**config.mk**
```make
export PLATFORM = asap7
export DESIGN_NAME = uart_tx_sequencer
export DESIGN_NICKNAME = d
export VERILOG_FILES = /design/src/rtl/uart_tx_sequencer.sv
export SDC_FILE = /design/constraint.sdc
export NUM_CORES = 1
export LEC_CHECK = 0
export BUFFER_PORTS_ARGS = -buffer_cell BUFx2_ASAP7_75t_R
export CELL_PAD_IN_SITES_DETAIL_PLACEMENT = 1
export CELL_PAD_IN_SITES_GLOBAL_PLACEMENT = 2
export CORE_AREA = 1 1 16.3 20.3
export CORNER = WC
export CTS_CLUSTER_DIAMETER = 40
export DETAILED_ROUTE_END_ITERATION = 7
export DIE_AREA = 0 0 17.3 21.3
export HOLD_SLACK_MARGIN = 10.0
export PLACE_DENSITY_LB_ADDON = 0.1
export SYNTH_ARGS = -nofsm -noshare
export SYNTH_HDL_FRONTEND = slang
export SYNTH_SLANG_ARGS = --single-unit
```
**constraint.sdc**
```tcl
# times in ps, capacitances in fF
create_clock -name clk -period 570 [get_ports clk]
set_clock_uncertainty 20 [all_clocks]
set_input_delay 28.5 -clock clk [delete_from_list [all_inputs] [get_ports clk]]
set_output_delay 28.5 -clock clk [all_outputs]
set_load 1 [all_outputs]
```
**src/rtl/uart_tx_sequencer.sv**
```systemverilog
`default_nettype none
// ============================================================================
// Module      : uart_tx_sequencer
// Description : Byte FIFO that feeds the single-byte UART_TX engine and owns
//               its start_TX / SBUF_in handshake. Define UART_TX_SEQ_INT_EN
//               to build the tx_empty_int pulse and same-edge push bypass.
// Revision    : 1.0 - initial release
// ============================================================================
module uart_tx_sequencer #(
    parameter int FIFO_DEPTH     = 16,
    parameter int FIFO_ADDR_BITS = 4,
    parameter int GUARD_CYCLES   = 0,
    parameter int ACK_TIMEOUT    = 4
) (
    input  logic                    clk,
    input  logic                    reset,
    input  logic                    sync_reset,
    input  logic                    wr_en,
    input  logic [7:0]              wr_data,
    output logic                    fifo_full,
    output logic [FIFO_ADDR_BITS:0] fifo_count,
    output logic                    busy,
    output logic                    overflow,
    output logic                    ack_err,
    output logic                    start_TX,
    output logic [7:0]              tx_data,
    input  logic                    tx_active,
    output logic                    tx_empty_int
);

    localparam logic [2:0] c_IDLE     = 3'd0;
    localparam logic [2:0] c_LAUNCH   = 3'd1;
    localparam logic [2:0] c_ACK_WAIT = 3'd2;
    localparam logic [2:0] c_BUSY     = 3'd3;
    localparam logic [2:0] c_GAP      = 3'd4;

    localparam int                    c_ACK_W    = $clog2(ACK_TIMEOUT);
    localparam logic [c_ACK_W-1:0]    c_ACK_LAST = c_ACK_W'(ACK_TIMEOUT - 1);
    localparam logic [7:0]            c_GUARD    = 8'(GUARD_CYCLES);
    localparam logic [FIFO_ADDR_BITS:0] c_FULL   = (FIFO_ADDR_BITS + 1)'(FIFO_DEPTH);

    logic [7:0]                r_mem [FIFO_DEPTH];
    logic [FIFO_ADDR_BITS-1:0] r_wr_ptr;
    logic [FIFO_ADDR_BITS-1:0] r_rd_ptr;
    logic [FIFO_ADDR_BITS:0]   r_count;
    logic [2:0]                r_state;
    logic [7:0]                r_gap_cnt;
    logic [c_ACK_W-1:0]        r_ack_cnt;
    logic                      r_full;
    logic                      r_busy;
    logic                      r_overflow;
    logic                      r_ack_err;
    logic                      r_start_tx;
    logic [7:0]                r_tx_data;

    logic [2:0]                w_next_state;
    logic                      w_pop;
    logic                      w_push;
    logic                      w_drop;
    logic                      w_bypass;
    logic                      w_ack_timeout;
    logic [FIFO_ADDR_BITS:0]   w_next_count;
`ifdef UART_TX_SEQ_INT_EN
    logic                      w_int_pulse;
    logic                      r_tx_empty_int;
`endif

    always_comb begin
        w_next_state  = r_state;
        w_pop         = 1'b0;
        w_bypass      = 1'b0;
        w_ack_timeout = 1'b0;
`ifdef UART_TX_SEQ_INT_EN
        w_int_pulse   = 1'b0;
`endif
        case (r_state)
            c_IDLE: begin
                if (r_count != '0) begin
                    w_next_state = c_LAUNCH;
                    w_pop        = 1'b1;
                end
            end
            c_LAUNCH: w_next_state = c_ACK_WAIT;
            c_ACK_WAIT: begin
                if (tx_active) begin
                    w_next_state = c_BUSY;
                end else if (r_ack_cnt == c_ACK_LAST) begin
                    w_next_state  = c_GAP;
                    w_ack_timeout = 1'b1;
                end
            end
            c_BUSY: begin
                if (!tx_active) w_next_state = c_GAP;
            end
            c_GAP: begin
                if (r_gap_cnt == 8'd0) begin
                    if (r_count != '0) begin
                        w_next_state = c_LAUNCH;
                        w_pop        = 1'b1;
`ifdef UART_TX_SEQ_INT_EN
                    // A byte arriving on the drain edge goes straight to UART_TX
                    end else if (wr_en) begin
                        w_next_state = c_LAUNCH;
                        w_bypass     = 1'b1;
                    end else begin
                        w_next_state = c_IDLE;
                        w_int_pulse  = 1'b1;
`else
                    end else begin
                        w_next_state = c_IDLE;
`endif
                    end
                end
            end
            default: w_next_state = c_IDLE;
        endcase

        // A pop on the same edge frees a slot, so a push into a full FIFO still lands
        w_push = wr_en & ~w_bypass & ((r_count != c_FULL) | w_pop);
        w_drop = wr_en & ~w_bypass & (r_count == c_FULL) & ~w_pop;

        w_next_count = r_count;
        if (w_push && !w_pop) begin
            w_next_count = r_count + 1'b1;
        end else if (!w_push && w_pop) begin
            w_next_count = r_count - 1'b1;
        end
    end

    always_ff @(posedge clk) begin
        if (w_push) r_mem[r_wr_ptr] <= wr_data;
    end

    always_ff @(posedge clk or posedge reset) begin
        if (reset) begin
            r_state    <= c_IDLE;
            r_wr_ptr   <= '0;
            r_rd_ptr   <= '0;
            r_count    <= '0;
            r_gap_cnt  <= 8'd0;
            r_ack_cnt  <= '0;
            r_full     <= 1'b0;
            r_busy     <= 1'b0;
            r_overflow <= 1'b0;
            r_ack_err  <= 1'b0;
            r_start_tx <= 1'b0;
            r_tx_data  <= 8'd0;
        end else if (sync_reset) begin
            r_state    <= c_IDLE;
            r_wr_ptr   <= '0;
            r_rd_ptr   <= '0;
            r_count    <= '0;
            r_gap_cnt  <= 8'd0;
            r_ack_cnt  <= '0;
            r_full     <= 1'b0;
            r_busy     <= 1'b0;
            r_overflow <= 1'b0;
            r_ack_err  <= 1'b0;
            r_start_tx <= 1'b0;
            r_tx_data  <= 8'd0;
        end else begin
            r_state    <= w_next_state;
            r_count    <= w_next_count;
            r_full     <= (w_next_count == c_FULL);
            r_busy     <= (w_next_state != c_IDLE) | (w_next_count != '0);
            r_overflow <= r_overflow | w_drop;
            r_ack_err  <= r_ack_err | w_ack_timeout;
            r_start_tx <= (w_next_state == c_LAUNCH);

            if (w_push) r_wr_ptr <= r_wr_ptr + 1'b1;
            if (w_pop) begin
                r_rd_ptr  <= r_rd_ptr + 1'b1;
                r_tx_data <= r_mem[r_rd_ptr];
            end else if (w_bypass) begin
                r_tx_data <= wr_data;
            end

            if (r_state != c_GAP && w_next_state == c_GAP) begin
                r_gap_cnt <= c_GUARD;
            end else if (r_state == c_GAP && r_gap_cnt != 8'd0) begin
                r_gap_cnt <= r_gap_cnt - 8'd1;
            end

            if (r_state != c_ACK_WAIT) begin
                r_ack_cnt <= '0;
            end else begin
                r_ack_cnt <= r_ack_cnt + 1'b1;
            end
        end
    end

`ifdef UART_TX_SEQ_INT_EN
    always_ff @(posedge clk or posedge reset) begin
        if (reset) begin
            r_tx_empty_int <= 1'b0;
        end else if (sync_reset) begin
            r_tx_empty_int <= 1'b0;
        end else begin
            r_tx_empty_int <= w_int_pulse;
        end
    end
    assign tx_empty_int = r_tx_empty_int;
`else
    assign tx_empty_int = 1'b0;
`endif

    assign fifo_full  = r_full;
    assign fifo_count = r_count;
    assign busy       = r_busy;
    assign overflow   = r_overflow;
    assign ack_err    = r_ack_err;
    assign start_TX   = r_start_tx;
    assign tx_data    = r_tx_data;

endmodule
`default_nettype wire

```
==> results of run 1 <==
## where the power goes
part | internal, uW | leakage, uW | switching [uW] | total [uW]
clock | 133 | 0.103 | 105 | 237
sequential | 314 | 0.494 | 29.5 | 344
combinational | 152 | 0.922 | 146 | 298
## layer usage
| layer | share of wire [%] | global-route usage [%] |
|---|---|---|
| M3 | 54 | 19.97 |
| M4 | 5.1 | 1.868 |
| M6 | 0 | 0 |
| M7 | 0 | 0 |
| M2 | 40 | 19.06 |
| M5 | 1.5 | 1.793 |
## kinds of logic (layout without fill, tap and decap cells)
family,after synthesis,count (layout)
XOR/XNOR,12,12
buffers and inverters,173,224
flip-flops,167,167
AO/OA/AOI/OAI,234,234
other,2,40
AND/OR/NAND/NOR,336,336
## worst max-delay path: cells and delay by family, from the launching register on
kind | cells | cell delay, ps
flip-flops | 1 | 108
AO/OA/AOI/OAI | 3 | 161
AND/OR/NAND/NOR | 3 | 233
## worst paths after layout
check,cells past startpoint,end,start
max in group asynchronous,7,r_wr_ptr[3],reset
worst max-delay path,6,r_mem[0][7],r_gap_cnt[2]
worst max register to register,6,r_mem[0][7],r_gap_cnt[2]
worst min register to register,1,r_mem[9][7],r_mem[9][7]
min in group asynchronous,7,fifo_full,reset
worst min-delay path,5,fifo_count[4],sync_reset
## registers in the layout (all words and copies together) (netlist names)
register    count
r_gap_cnt       8
r_mem         128
start_TX        1
fifo_full       1
r_ack_cnt       2
r_rd_ptr        4
overflow        1
fifo_count      5
r_state         3
ack_err         1
busy            1
r_wr_ptr        4
tx_data         8
## area by class of cell
cell class	count	area [um2]
Multi-Input combinational cell	582	57.88
Clock inverter	8	0.7144
Sequential cell	167	52.11
Timing Repair Buffer	93	7.071
Tie cell	40	1.750
Clock buffer	24	4.505
Inverter	99	4.359
Tap cell	142	4.141
Fill cell	1863	159.4
## per-stage QoR
step	utilization [%]	setup slack, ps
2_1_floorplan	-	59.38
3_3_place_gp	42.61	50.96
3_5_place_dp	42.61	41.29
4_1_cts	45.25	10.24
5_1_grt	45.40	11.47
6_report	45.40	26.28
## layout by cell type (no fill, tap or decap), types with 39 or more instances in the layout
master / n
OAI21x1: 39
DFFASRHQNx1: 39
DFFHQNx1: 128
NAND2x1: 134
BUFx2: 83
OA211x2: 65
TIEHIx1: 39
INVx1: 97
NOR2x1: 86
AO21x1: 69
## what timing repair did
item / CTS / global route
setup endpoints to repair: 0 / 1
setup buffers: 0 / 4
endpoints found under the hold margin: 183 / 1
hold buffers: 34 / 1
==> qor.yml, run 1 <==
routing:
  post-route-drc-count: 0
  drt_wl_total_um: 2666
  viasPerCell: 6.976
  num_vias: 8057
  dr_wl_m4_um: 137
  wire_per_inst_um: 2.308
  m3_length_um: 1429
  drtIter0Drc: 128
  firstDrtPassIters: 3
  wl_m2_um: 1057
  drtAntennaViolNets: 0
clock_network:
  root_buffer: "BUFx4"
  ctsLongestPathBuffers: 2
  clk_pin_slew_ps: 25
  cts_tree: "done"
  cts_max_level: 4
  cts_made_buffers: 17
  clk_latency_ps: 128
  numClockSinks: 167
  cts_resized: 0
worst_setup_path:
  crit_required_ps: 667
  path_cells: "AND5x2, AO21x2, AO21x2, AND4x2, NOR2x1, AO21x1"
  crit_path_max_incr_delay_ps: 119
  crit_type: "register to register"
  crit_path_max_fanout: 16
  cpMaxStageDelayCell: "AND4x2"
  cp.arrival_ps: 641
  startpoint_type: "register"
  ff2ff_setup_slack_ps: 26
  endpoint_kind: "register"
  crit_top_cell: "AO21x2"
placement:
  place_congestion: 0.5314
  dpl.hpwl_um: 1792
  place_area_um2: 124.4
  place_inst: 1084
  port_buffers: 30
sta:
  relSlewSlack_pct: 24.87
  maxSlewViolCount: 0
  fmax_mhz: 1839
  setup_tns_ps: 0
  post-route-period-util_pct: 95.39
  worstMarginPinSlew_ps: 240.4
  hold_viol: 0
  timing.hold.ws_ps: 14.09
  final.min_clock_period_ps: 543.7
  rsz0062_at_grt: "false"
  finalSetupViolCount: 0
power:
  p_leak_uw: 1.519
  peakVddDrop_mv: 2.126
  p_total_uw: 879.5
  power_density_mw_per_mm2: 6636
synthesis:
  yosysWarnings: 1
  avgSynthCellArea_um2: 0.1308
  yosys.area_share.xor_xnor_pct: 1.592
  synth.distinct_cells: 40
  synth_ff_type: "DFFHQNx1"
  synth_fa_ha_area_share_pct: 0
  synthMostInstantiatedCell: "NAND2x1"
  syn-cell-area_um2: 120.9
  synth-simple-area-share_pct: 25.36
  synth_area_leaders: "DFFHQNx1, DFFASRHQNx1, NAND2x1"
  yosysTopAreaCell: "DFFHQNx1"
  ys_ff_latch: 167
  synth_comb_area_leader: "simple AND/OR/NAND/NOR gates"
  ys_seq_area_share_pct: 43.11
  synthArstFlopShare_pct: 23.35
  synth_compound_area_share_pct: 20.93
  synthTopCellsByCount: "NAND2x1, DFFHQNx1, INVx1"
  synthCells: 924
  synth_top_cell_area_share_pct: 30.88
floorplanning:
  fp.dieW_um: 17.30
  initial_utilization_pct: 41.41
  core-area_um2: 291.9
  io_pins: 32
  die_h_um: 21.30
  die_area_um2: 368.5
  rows: 71
finish:
  fin_cells: 1155
  drive_above_1_share_pct: 27.44
  syn_to_final_growth_pct: 9.637
  num_antenna_cells: 0
  nNetsFinal: 1013
  final_area_um2: 132.5
run_status:
  outcome: "complete, no violations"
flow_run:
  max_cap_viol_count: 0
grt:
  grt_pass1_wl_um: 4110
  grt-ovfl-total: 0
  grt_usage_pct: 8.868
  grt_start_max_net_pins: 60
  grt_pass1_vias: 7830
worst_hold_path:
  hp-class: "primary input to register"
(Power assumes the default switching activity.)
==> inputs of run 2 (changes only) <==
BUFFER_PORTS_ARGS = -buffer_cell BUFx3_ASAP7_75t_R   (was -buffer_cell BUFx2_ASAP7_75t_R)
==> run 2 against run 1 <==
- routed wire length down 1.7%
- cell area up 0.74%
- register-to-register slack worse by 2 ps
- maximum frequency down 0.39%
- worst setup slack worse by 2.1 ps
- critical endpoint is now r_mem[2][5]
- global-route usage down 0.16 points
- largest cell class unchanged
- largest power group unchanged
==> qor.yml, run 2 (synthesis gave the netlist of run 1 again) <==
floorplanning:
  core-area_um2: 291.9
  fp.dieW_um: 17.30
  io_pins: 32
  initial_utilization_pct: 41.41
  rows: 71
  die_area_um2: 368.5
  die_h_um: 21.30
worst_setup_path:
  ff2ff_setup_slack_ps: 24
  critical_path.top_delay_family: "simple AND/OR/NAND/NOR gates"
  cpMaxStageDelayCell: "AND5x2"
  crit_required_ps: 666
  reg2reg_depth: 6
  crit_path_max_incr_delay_ps: 121
  timing.rr.end: "r_mem[2][5]"
  reg2reg_from: "r_gap_cnt[2]"
  crit_path_max_fanout: 16
  crit_type: "register to register"
  crit_top_cell: "AO21x2"
  endpoint_kind: "register"
  worst-path-buf-inv: 0
  path_cells: "AND5x2, AO21x2, AO21x2, AND5x2, NOR2x1, AO21x2"
  cp.arrival_ps: 642
  startpoint_type: "register"
sta:
  maxSlewViolCount: 0
  worstMarginPinSlew_ps: 207.3
  post-route-period-util_pct: 95.76
  final.min_clock_period_ps: 545.8
  setup_tns_ps: 0
  hold_viol: 0
  rsz0062_at_grt: "false"
  fmax_mhz: 1832
  finalSetupViolCount: 0
  relSlewSlack_pct: 35.22
flow_run:
  max_cap_viol_count: 0
clock_network:
  clk_latency_ps: 126
  cts_max_level: 4
  cts_made_buffers: 17
  cts_resized: 0
  cts_tree: "done"
  clk_pin_slew_ps: 25
  ctsLongestPathBuffers: 2
  root_buffer: "BUFx4"
  numClockSinks: 167
finish:
  largest_register_ffs: 128
  final_cell_mix: "NAND2x1, DFFHQNx1, INVx1, NOR2x1, AO21x1"
  num_antenna_cells: 0
  final_area_um2: 133.5
  final_common_cell: "NAND2x1"
  syn_to_final_growth_pct: 10.44
  nNetsFinal: 1012
  top_register: "r_mem"
  drive_above_1_share_pct: 27.37
routing:
  drtAntennaViolNets: 0
  wire_per_inst_um: 2.272
  viasPerCell: 6.964
  drtIter0Drc: 131
  dr_wl_m4_um: 132
  drt_wl_total_um: 2622
  num_vias: 8036
  wl_m2_um: 1065
  post-route-drc-count: 0
  firstDrtPassIters: 4
  m3_length_um: 1381
grt:
  grt_pass1_vias: 7655
  grt_usage_pct: 8.705
  grt_start_max_net_pins: 60
  grt-ovfl-total: 0
  grt_pass1_wl_um: 4039
placement:
  place_congestion: 0.5420
  dpl.hpwl_um: 1765
  port_buffers: 30
  place_area_um2: 124.9
run_status:
  outcome: "complete, no violations"
power:
  p_leak_uw: 1.559
  power_density_mw_per_mm2: 6745
  peakVddDrop_mv: 2.215
worst_hold_path:
  hp-class: "primary input to async pin"
-- run 2: worst max path at each step --
stage	cells past startpoint	end	slack (ps)	startpoint
floorplan	8	r_mem[3][5]	59	r_gap_cnt[2]
global placement	6	r_mem[2][5]	49	r_gap_cnt[2]
detailed placement	6	r_mem[0][7]	39	r_gap_cnt[2]
CTS	7	r_mem[4][2]	14	r_gap_cnt[2]
global route	6	r_mem[2][1]	14	r_gap_cnt[2]
finish	6	r_mem[2][5]	24	r_gap_cnt[2]
-- run 2: through the flow --
| step | setup slack [ps] | total power (uW) | hold slack (ps) | util [%] | instances |
|---|---|---|---|---|---|
| final | 24.17 | 900.5 | 15.74 | 45.73 | 1154 |
| after floorplan | 59.38 | 602.6 | 19.97 | - | 962 |
| after detailed placement | 38.59 | 650.8 | 44.94 | 42.78 | 1083 |
| after global placement | 49.03 | 646.9 | 43.27 | 42.78 | 1083 |
| after CTS | 13.84 | 907.4 | 10.15 | 45.58 | 1149 |
| after global routing | 13.52 | 931.1 | 12.00 | 45.73 | 1154 |
-- run 2: layout make-up --
type	instances	area [um2]
sequential	167	52.11
tie	40	1.750
multi-input combinational	582	57.88
clock inverter	4	0.2916
clock buffer	28	5.395
fill	1878	158.4
tap	142	4.141
inverter	99	4.359
timing repair buffer	92	7.582
-- run 2: routing by layer --
layer / part of all wire [%] / up-vias / GRT usage (%)
M7: 0 / - / 0
M6: 0 / 2 / 0
M5: 1.6 / 2 / 1.783
M4: 5.0 / 44 / 1.762
M3: 53 / 254 / 18.96
M2: 41 / 4581 / 19.54
M1: - / 3153 / -
-- run 2: power breakdown --
part,switching [uW],internal (uW),leakage [uW]
registers,29.0,314,0.494
logic,147,155,0.951
clock network,99.0,155,0.114
total,275,624,1.56
-- run 2: worst reg2reg max path: stages, from the launching register on --
cell,delay [ps]
DFFASRHQNx1,108
AND5x2,79
AO21x2,53
AO21x2,71
AND5x2,124
NOR2x1,40
AO21x2,42
-- run 2: repair_timing --
action | 4_1_cts | 5_1_grt
hold endpoints to repair | 172 | 0
setup buffers | 0 | 5
endpoints found under the setup margin | 0 | 1
hold buffers | 34 | 0
==> inputs of run 3 (changes only) <==
==> constraint.sdc (replaced) <==
# times in ps, capacitances in fF
create_clock -name clk -period 570 [get_ports clk]
set_clock_uncertainty 20 [all_clocks]
set_input_delay 57 -clock clk [delete_from_list [all_inputs] [get_ports clk]]
set_output_delay 57 -clock clk [all_outputs]
set_load 1 [all_outputs]
==> run 3 against run 2 <==
- sequential power hardly changed
- sequential share of layout area increased by 0.23 points
- total power decreased by 1.2%
- critical path type unchanged
- critical endpoint unchanged
- global-route usage increased by 0.059 points
- largest power group unchanged
- combinational power about the same
==> qor.yml, run 3 (synthesis gave the netlist of run 1 again) <==
worst_setup_path:
  cp.arrival_ps: 638
  crit_path_end: "r_mem[2][5]"
  reg2reg_depth: 6
  startpoint_type: "register"
  reg2reg_from: "r_gap_cnt[2]"
  crit_required_ps: 667
  crit_start: "r_gap_cnt[2]"
  ff2ff_setup_slack_ps: 28
  endpoint_kind: "register"
  timing.rr.end: "r_mem[2][5]"
  crit_path_max_fanout: 16
  crit_type: "register to register"
sta:
  worst_slack_ps: 28.19
  setup_tns_ps: 0
  finalSetupViolCount: 0
  hold_viol: 0
  fmax_mhz: 1846
  post-route-period-util_pct: 95.05
  final.min_clock_period_ps: 541.8
  maxSlewViolCount: 0
  rsz0062_at_grt: "false"
  worstMarginPinSlew_ps: 203.2
  relSlewSlack_pct: 36.51
clock_network:
  cts_resized: 0
  cts_max_level: 4
  root_buffer: "BUFx4"
  cts_made_buffers: 17
  ctsLongestPathBuffers: 2
  clk_latency_ps: 127
  cts_tree: "done"
  cts_setup_buffers: 0
  numClockSinks: 167
  clk_pin_slew_ps: 26
  ctsHoldBuffers: 34
grt:
  grt_start_max_net_pins: 60
  grt-ovfl-total: 0
  grt_usage_pct: 8.764
  grt_pass1_vias: 7737
  grt_pass1_wl_um: 4073
finish:
  final_cell_mix: "NAND2x1, DFFHQNx1, INVx1, NOR2x1, AO21x1"
  largest_register_ffs: 128
  drive_above_1_share_pct: 27.01
  syn_to_final_growth_pct: 9.805
  multi_input_area_um2: 57.88
  final_common_cell: "NAND2x1"
  seqCellArea_um2: 52.11
  top_register: "r_mem"
  num_antenna_cells: 0
  nNetsFinal: 1007
  final_area_um2: 132.7
  fill_cells: 1831
run_status:
  outcome: "complete, no violations"
placement:
  port_buffers: 30
  dpl.hpwl_um: 1759
  place_congestion: 0.5435
  dp_slack_ps: 40.54
  place_area_um2: 124.9
floorplanning:
  die_area_um2: 368.5
  initial_utilization_pct: 41.41
  core-area_um2: 291.9
  rows: 71
  io_pins: 32
  fp.dieW_um: 17.30
  die_h_um: 21.30
routing:
  drtIter0Drc: 133
  num_vias: 7973
  firstDrtPassIters: 3
  viasPerCell: 6.939
  drt_wl_total_um: 2633
  wire_per_inst_um: 2.292
  post-route-drc-count: 0
  drtAntennaViolNets: 0
power:
  power_density_mw_per_mm2: 6701
  p_leak_uw: 1.535
  peakVddDrop_mv: 2.293
  p_total_uw: 889.4
worst_hold_path:
  hp-class: "primary input to register"
flow_run:
  max_cap_viol_count: 0
run 3: worst min-delay path by stage:
| stage | start | end | slack, ps | depth (start not counted) |
|---|---|---|---|---|
| 4_1_cts | tx_active | ack_err | 19 | 6 |
| 3_3_place_gp | r_mem[9][1] | r_mem[9][1] | 56 | 1 |
| 6_report | tx_active | ack_err | 26 | 6 |
| 5_1_grt | tx_active | ack_err | 20 | 6 |
| 3_5_place_dp | r_mem[9][5] | r_mem[9][5] | 57 | 1 |
| 2_1_floorplan | tx_active | r_state[0] | 48 | 2 |
run 3: worst max-delay path, cell delays in order, from the launching register on:
cell	delay (ps)
DFFASRHQNx1	107
AND5x2	79
AO21x2	53
AO21x2	69
AND5x2	119
NOR2x1	33
AO21x2	42
run 3: per-layer routing:
metal | share of wire [%] | up-vias | routed length, um | track usage (%)
M7 | 0 | - | 0 | 0
M3 | 54 | 239 | 1409 | 19.45
M5 | 1.3 | 0 | 35 | 1.717
M4 | 5.2 | 33 | 138 | 1.899
M6 | 0 | 0 | 0 | 0
M2 | 40 | 4558 | 1049 | 19.18
M1 | - | 3143 | - | -
run 3: final cells by class:
class	instances	area share (%)
Multi-Input combinational cell	582	43.61
Sequential cell	167	39.26
Timing Repair Buffer	87	5.371
Clock buffer	23	3.493
Inverter	99	3.284
Tap cell	142	3.120
Tie cell	40	1.318
Clock inverter	9	0.5492
run 3: where the power goes:
group	total (uW)	internal [uW]	switching, uW
registers	343	314	29.1
clock network	243	138	105
logic	303	155	147
total	889	607	281
run 3: per-stage QoR:
step / instances / util [%] / hold slack (ps)
floorplan: 962 / - / 48.47
global placement: 1083 / 42.78 / 56.41
detailed placement: 1083 / 42.78 / 57.10
CTS: 1149 / 45.47 / 18.84
global route: 1149 / 45.47 / 20.04
finish: 1149 / 45.47 / 26.22
